**src/rtl/if_stage.sv**
```systemverilog
// Instruction-fetch stage: program counter, asynchronous imem address, IF/ID pipeline register
// and a retired-fetch counter. Handles stall, flush and PC redirect.
module if_stage #(
  parameter logic [31:0] RESET_PC = 32'h0000_0000,
  parameter logic [31:0] NOP_WORD = 32'h0000_0000
) (
  input  logic        clk,
  input  logic        rst,
  output logic [31:0] imem_addr,
  input  logic [31:0] imem_dout,
  input  logic        stall,
  input  logic        flush,
  input  logic        redirect,
  input  logic [31:0] redirect_pc,
  output logic [31:0] id_ir,
  output logic [31:0] id_pc,
  output logic [31:0] id_pc4,
  output logic        id_valid,
  output logic [31:0] fetch_cnt
);

  logic [31:0] pc_q, pc_d;
  logic [31:0] pc_plus4;
  logic [31:0] ir_q, ir_d;
  logic [31:0] id_pc_q, id_pc_d;
  logic [31:0] id_pc4_q, id_pc4_d;
  logic        valid_q, valid_d;
  logic [31:0] cnt_q, cnt_d;
  logic        load;

  // Redirect targets are word-aligned; the dropped low bits are intentionally ignored.
  logic [1:0] unused_redirect_lsb;
  assign unused_redirect_lsb = redirect_pc[1:0];

  assign pc_plus4 = pc_q + 32'd4;
  assign load     = !flush && !stall;

  // Next PC: redirect wins over stall, so a taken branch is never lost behind a hazard.
  always_comb begin
    pc_d = pc_q;
    if (redirect) begin
      pc_d = {redirect_pc[31:2], 2'b00};
    end else if (!stall) begin
      pc_d = pc_plus4;
    end
  end

  // IF/ID next state: flush keeps id_pc/id_pc4 so the bubble still carries a sane address.
  always_comb begin
    ir_d     = ir_q;
    id_pc_d  = id_pc_q;
    id_pc4_d = id_pc4_q;
    valid_d  = valid_q;
    cnt_d    = cnt_q;
    if (flush) begin
      ir_d    = NOP_WORD;
      valid_d = 1'b0;
    end else if (load) begin
      ir_d     = imem_dout;
      id_pc_d  = pc_q;
      id_pc4_d = pc_plus4;
      valid_d  = 1'b1;
      cnt_d    = cnt_q + 32'd1;
    end
  end

  always_ff @(posedge clk) begin
    if (rst) begin
      pc_q <= RESET_PC;
    end else begin
      pc_q <= pc_d;
    end
  end

  always_ff @(posedge clk) begin
    if (rst) begin
      ir_q     <= NOP_WORD;
      id_pc_q  <= 32'd0;
      id_pc4_q <= 32'd0;
      valid_q  <= 1'b0;
      cnt_q    <= 32'd0;
    end else begin
      ir_q     <= ir_d;
      id_pc_q  <= id_pc_d;
      id_pc4_q <= id_pc4_d;
      valid_q  <= valid_d;
      cnt_q    <= cnt_d;
    end
  end

  assign imem_addr = pc_q;
  assign id_ir     = ir_q;
  assign id_pc     = id_pc_q;
  assign id_pc4    = id_pc4_q;
  assign id_valid  = valid_q;
  assign fetch_cnt = cnt_q;

endmodule

```
**config.mk**
```make
export PLATFORM = asap7
export DESIGN_NAME = if_stage
export DESIGN_NICKNAME = d
export VERILOG_FILES = /design/src/rtl/if_stage.sv
export SDC_FILE = /design/constraint.sdc
export NUM_CORES = 1
export LEC_CHECK = 0
export CAP_MARGIN = 20
export CORE_MARGIN = 1
export CORE_UTILIZATION = 60
export CORNER = BC
export CTS_CLUSTER_SIZE = 24
export DETAILED_ROUTE_END_ITERATION = 6
export DONT_BUFFER_PORTS = 1
export PLACE_DENSITY_LB_ADDON = 0.25
export SLEW_MARGIN = 20
export SYNTH_ARGS = -nofsm -noshare
export SYNTH_HDL_FRONTEND = slang
export SYNTH_SLANG_ARGS = --single-unit
```
**constraint.sdc**
```tcl
# times in ps, capacitances in fF
create_clock -name clk -period 400 [get_ports clk]
set_clock_uncertainty 20 [all_clocks]
set_input_delay 40 -clock clk [delete_from_list [all_inputs] [get_ports clk]]
set_output_delay 40 -clock clk [all_outputs]
set_load 1 [all_outputs]
```
==> impl_metrics.py, run 1 <==
metrics = {
    "status": {
        "status": "finished clean",
    },
    "synthesis": {
        "ys_async_sr_fraction_pct": 0,
        "ys_warn_count": 1,
        "yosysUniqueCellTypes": 37,
        "synthTopCellsByCount": "INVx1, DFFHQNx1, OA211x2, BUFx2, NAND2x1",
        "synth_top_area_share_pct": 41.4,
        "synth_cells": 884,
        "yosysMostFrequentCell": "INVx1",
        "synth_top_cell_by_area": "DFFHQNx1",
        "avgSynthCellArea_sq_um": 0.123,
        "ys.flop_type": "DFFHQNx1",
        "synth.top_cells.by_area": "DFFHQNx1, OA211x2, INVx1, NAND2x1, OR2x2",
        "ys_seq_area_share_pct": 41.4,
        "ys_ff_latch": 155,
        "syn_area_sq_um": 109,
    },
    "clock_tree": {
        "cts_buffers": 17,
        "clock_path_buffers": 2,
        "clk_pin_slew_worst_paths_ps": 13,
        "post_cts.repair.setup_buffers": 0,
        "cts_resized": 0,
        "holdBufCountCts": 162,
        "clk_latency_ps": 63,
        "cts.htree.levels": 4,
        "cts_tree": "built",
        "cts.sinks": 155,
        "cts-root-buf": "BUFx4",
    },
    "timing": {
        "max_freq_mhz": 3330,
        "tns_ps": 0,
        "drv_slew": 0,
        "rsz0062_at_grt": "no",
        "fin_crit_sh_pct": 75.0,
        "worst_slew_pin_slew_ps": 163,
        "period_needed_ps": 300,
        "final-hold-violation-count": 0,
        "whs_ps": 3.57,
        "setup_viol": 0,
        "slew_headroom_pct": 49.0,
    },
    "global_route": {
        "grt_use_total_pct": 12.9,
        "grt_pass1_vias": 7933,
        "grt_pass1_wl_um": 4050,
        "grt-ovfl-total": 0,
        "grt_start_max_net_pins": 53,
    },
    "power_and_ir_drop": {
        "max-vdd-ir-drop_mv": 3.88,
        "p_total_uw": 1440,
        "power_density_nw_per_um2": 11400,
        "leakagePower_uw": 0.0796,
    },
    "worst_setup_path": {
        "crit_type": "reg -> reg",
        "cp-end-kind": "register",
        "crit_arrival_ps": 339,
        "crit_path_max_fanout": 14,
        "cp.required_ps": 439,
        "worst_setup_path_start_kind": "register",
    },
    "hold_path": {
        "hp-class": "in -> reg",
    },
    "drt": {
        "firstDrtPassIters": 4,
        "avgViaCountPerCell": 7.56,
        "wl_per_cell_um": 2.31,
        "vias": 8465,
        "drt_wl_total_um": 2590,
        "drcViolationCount": 0,
        "detail-route-antenna-nets": 0,
        "drt_iter0_markers": 166,
    },
    "placement": {
        "gp_congestion": 0.553,
        "dp_hpwl_um": 1690,
        "port_buffers": 0,
        "dp_cells": 925,
        "place_area_sq_um": 107,
    },
    "floorplan": {
        "die_y_um": 15.5,
        "start_util_pct": 61.4,
        "dieArea_sq_um": 240,
        "die_x_um": 15.5,
        "fp.coreArea_sq_um": 178,
        "ios": 230,
        "rows": 49,
    },
    "layout": {
        "fillCellCount": 839,
        "area_growth_pct": 15.4,
        "drive_above_1_share_pct": 40.3,
        "fin_cells": 1120,
        "antenna_cells": 0,
        "stdcell_area_sq_um": 126,
        "nets": 1078,
    },
    "job": {
        "max_cap_violations": 0,
    },
}
## state kept, by name, summed over array words and instances (netlist names)
register	count
id_pc	30
imem_addr	30
id_ir	32
fetch_cnt	32
id_valid	1
id_pc4	30
## worst max-delay path: stages, from the launching register on
cell and delay [ps]:
DFFHQNx1 54, OR5x1 66, OR3x2 53, OR3x1 45, OA211x2 32, OR3x1 20
## final timing paths
path | slack, ps | from | depth (start not counted) | to
setup / recovery | 100 | imem_addr[2] | 5 | imem_addr[27]
hold / removal | 4 | stall | 3 | id_ir[22]
setup reg to reg | 100 | imem_addr[2] | 5 | imem_addr[27]
hold reg to reg | 21 | fetch_cnt[28] | 1 | fetch_cnt[28]
## cell usage in the layout, fill, tap and decap left out, types with 23 or more instances in the layout
cell type	count
NOR2x1	25
NAND2x1	55
AND2x2	28
BUFx2	164
OA21x2	23
AND3x1	43
AO21x1	28
OA211x2	81
DFFHQNx1	155
OR3x1	43
OR2x2	49
INVx1	162
## through the flow
step                worst slack, ps  util [%]
floorplan                       164         -
global placement                105      60.4
detailed placement              101      60.4
CTS                             104      70.7
global route                   93.1      70.8
finish                          100      70.8
## layout make-up
class	instances	area (sq um)	share of cell area [%]
Sequential cell	155	45.2	35.9
Tie cell	6	0.262	0.208
Inverter	163	7.14	5.67
Timing Repair Buffer	168	12.4	9.88
Clock buffer	25	5.34	4.24
Clock inverter	7	1.31	1.04
Multi-Input combinational cell	498	51.4	40.8
Tap cell	98	2.86	2.27
## power breakdown
part | switching (uW) | internal (uW) | total, uW | leakage (uW)
combinational | 81.6 | 89.4 | 171 | 0.0487
sequential | 21.9 | 615 | 637 | 0.0253
clock | 247 | 386 | 633 | 0.00565
## layer usage
metal | track usage, % | vias to the layer above | wire length, um
M6 | 0 | 0 | 0
M7 | 0 | - | 0
M5 | 4.00 | 0 | 123
M4 | 5.89 | 138 | 382
M3 | 25.9 | 716 | 1240
M1 | - | 3176 | -
M2 | 27.4 | 4435 | 844
## cells by family after synthesis
kind of cell	Yosys count	synth area share, %
other	1	0.0401
buffers and inverters	230	11.5
xor gates and xnor gates	19	2.79
DFF	155	41.4
AOI/OAI and AO/OA	187	19.6
and+or+nand+nor	292	24.6
(Power assumes the default switching activity.)
==> run 2, diff against run 1 <==
--- a/config.mk
+++ b/config.mk
@@ -7,7 +7,7 @@
 export LEC_CHECK = 0
 export CAP_MARGIN = 20
 export CORE_MARGIN = 1
-export CORE_UTILIZATION = 60
+export CORE_UTILIZATION = 57
 export CORNER = BC
 export CTS_CLUSTER_SIZE = 24
 export DETAILED_ROUTE_END_ITERATION = 6
==> constraint.sdc (replaced) <==
# times in ps, capacitances in fF
create_clock -name clk -period 260 [get_ports clk]
set_clock_uncertainty 20 [all_clocks]
set_input_delay 26 -clock clk [delete_from_list [all_inputs] [get_ports clk]]
set_output_delay 26 -clock clk [all_outputs]
set_load 1 [all_outputs]
==> run 2 against run 1 <==
Via count increased by 3.6%. Sequential share of layout area decreased by 2.1 points. Setup slack got worse by 94 ps. Register-to-register slack got worse by 94 ps. Largest power group is now clock. Utilization increased by 1.1 points. First-iteration DRC count increased by 42%. Wire length increased by 5.2%. Non-clock buffer count increased by 100.
==> impl_metrics.py, run 2 (synthesis results as in run 1) <==
metrics = {
    "power_and_ir_drop": {
        "max-vdd-ir-drop_mv": 6.89,
        "leakagePower_uw": 0.0879,
        "power_density_nw_per_um2": 17100,
    },
    "layout": {
        "antenna_cells": 0,
        "layout_common_cells": "BUFx2, INVx1, DFFHQNx1",
        "area_growth_pct": 22.5,
        "nets": 1178,
        "layout_commonest_cell": "BUFx2",
        "drive_above_1_share_pct": 45.6,
        "fin_cells": 1222,
    },
    "drt": {
        "drt_wl_total_um": 2720,
        "wl_per_cell_um": 2.23,
        "avgViaCountPerCell": 7.18,
        "drcViolationCount": 0,
        "vias": 8770,
        "detail-route-antenna-nets": 0,
        "drt_iter0_markers": 235,
        "firstDrtPassIters": 4,
    },
    "placement": {
        "port_buffers": 0,
        "dp_hpwl_um": 1770,
        "gp_congestion": 0.567,
        "dp_cells": 961,
    },
    "floorplan": {
        "dieArea_sq_um": 251,
        "die_x_um": 15.8,
        "ios": 230,
        "die_y_um": 15.8,
        "rows": 50,
        "start_util_pct": 58.7,
        "fp.coreArea_sq_um": 186,
    },
    "global_route": {
        "grt_start_max_net_pins": 66,
        "grt_use_total_pct": 12.8,
        "grt-ovfl-total": 0,
        "grt_pass1_vias": 8343,
        "grt_pass1_wl_um": 4110,
    },
    "timing": {
        "final-hold-violation-count": 0,
        "worst_slew_pin_slew_ps": 214,
        "setup_viol": 0,
        "period_needed_ps": 254,
        "whs_ps": 1.51,
        "max_freq_mhz": 3930,
        "tns_ps": 0,
        "rsz0062_at_grt": "no",
        "slew_headroom_pct": 33.0,
        "drv_slew": 0,
        "fin_crit_sh_pct": 97.9,
    },
    "clock_tree": {
        "clk_latency_ps": 63,
        "clk_pin_slew_worst_paths_ps": 13,
        "cts_buffers": 17,
        "cts_resized": 0,
        "cts.htree.levels": 4,
        "cts_tree": "built",
        "cts-root-buf": "BUFx4",
        "clock_path_buffers": 2,
        "cts.sinks": 155,
    },
    "worst_setup_path": {
        "crit_arrival_ps": 288,
        "crit_path_max_fanout": 7,
        "crit_type": "reg -> reg",
        "worst_setup_path_start_kind": "register",
        "cp.required_ps": 293,
        "cp-end-kind": "register",
    },
    "status": {
        "status": "finished clean",
    },
    "job": {
        "max_cap_violations": 0,
    },
    "hold_path": {
        "hp-class": "in -> reg",
    },
}
==> run 2: cell count changes in the layout (fill, tap and decap cells not counted) <==
cell          change
BUFx12            +2
BUFx2            +63
BUFx3            +37
BUFx4f            -3
BUFx6f            +1
CKINVDCx5p33      -3
CKINVDCx6p67      +1
INVx6             +2
==> run 2: what timing repair did <==
| action | 4_1_cts | 5_1_grt |
|---|---|---|
| hold buffers | 199 | 26 |
| setup buffers | 0 | 4 |
| hold endpoints to repair | 114 | 18 |
| setup endpoints to repair | 0 | 1 |
==> run 2: per-stage QoR <==
step | utilization (%) | setup WS (ps) | area, sq um | power (uW)
after floorplan | - | 23.8 | 109 | 1200
after global placement | 59.4 | 17.1 | 110 | 1200
after detailed placement | 59.4 | 13.0 | 110 | 1210
after CTS | 70.7 | 7.76 | 131 | 2280
after global routing | 71.9 | 0.296 | 134 | 2330
final | 71.9 | 5.58 | 134 | 2280
==> run 2: worst paths after layout <==
path | cells past startpoint | slack [ps] | from | to
worst max-delay path | 7 | 6 | imem_addr[6] | imem_addr[19]
worst min-delay path | 7 | 2 | redirect_pc[22] | imem_addr[22]
worst max register to register | 7 | 6 | imem_addr[6] | imem_addr[19]
worst min register to register | 1 | 21 | fetch_cnt[28] | fetch_cnt[28]
==> run 2: power breakdown <==
part           switching [uW]  leakage [uW]  internal, uW
sequential               24.2        0.0253           946
clock                     384       0.00592           623
combinational             145        0.0567           161
total                     553        0.0879          1730
==> run 2: layer usage <==
| layer | share of wire (%) | up-vias | routed length (um) | GRT usage [%] |
|---|---|---|---|---|
| M7 | 0 | - | 0 | 0 |
| M6 | 0 | 0 | 0 | 0 |
| M5 | 4.9 | 0 | 134 | 3.87 |
| M4 | 14 | 138 | 376 | 5.71 |
| M3 | 48 | 685 | 1310 | 26.1 |
| M2 | 33 | 4571 | 905 | 26.8 |
| M1 | - | 3376 | - | - |
==> run 2: final cells by class <==
type	count	area, sq um
clock buffers	25	5.53
clock inverters	7	0.933
fillers	869	52.2
inverters	163	7.14
multi-input cells	498	51.4
flip-flops and latches	155	45.2
well taps	100	2.92
tie cells	6	0.262
repair buffers	268	20.3
==> run 2: worst max-delay path: stages, from the launching register on <==
cell      delay [ps]
DFFHQNx1          45
OR5x1             42
BUFx3             22
OR4x1             46
OR2x2             26
NAND2x1           10
AO22x1            18
BUFx2             13
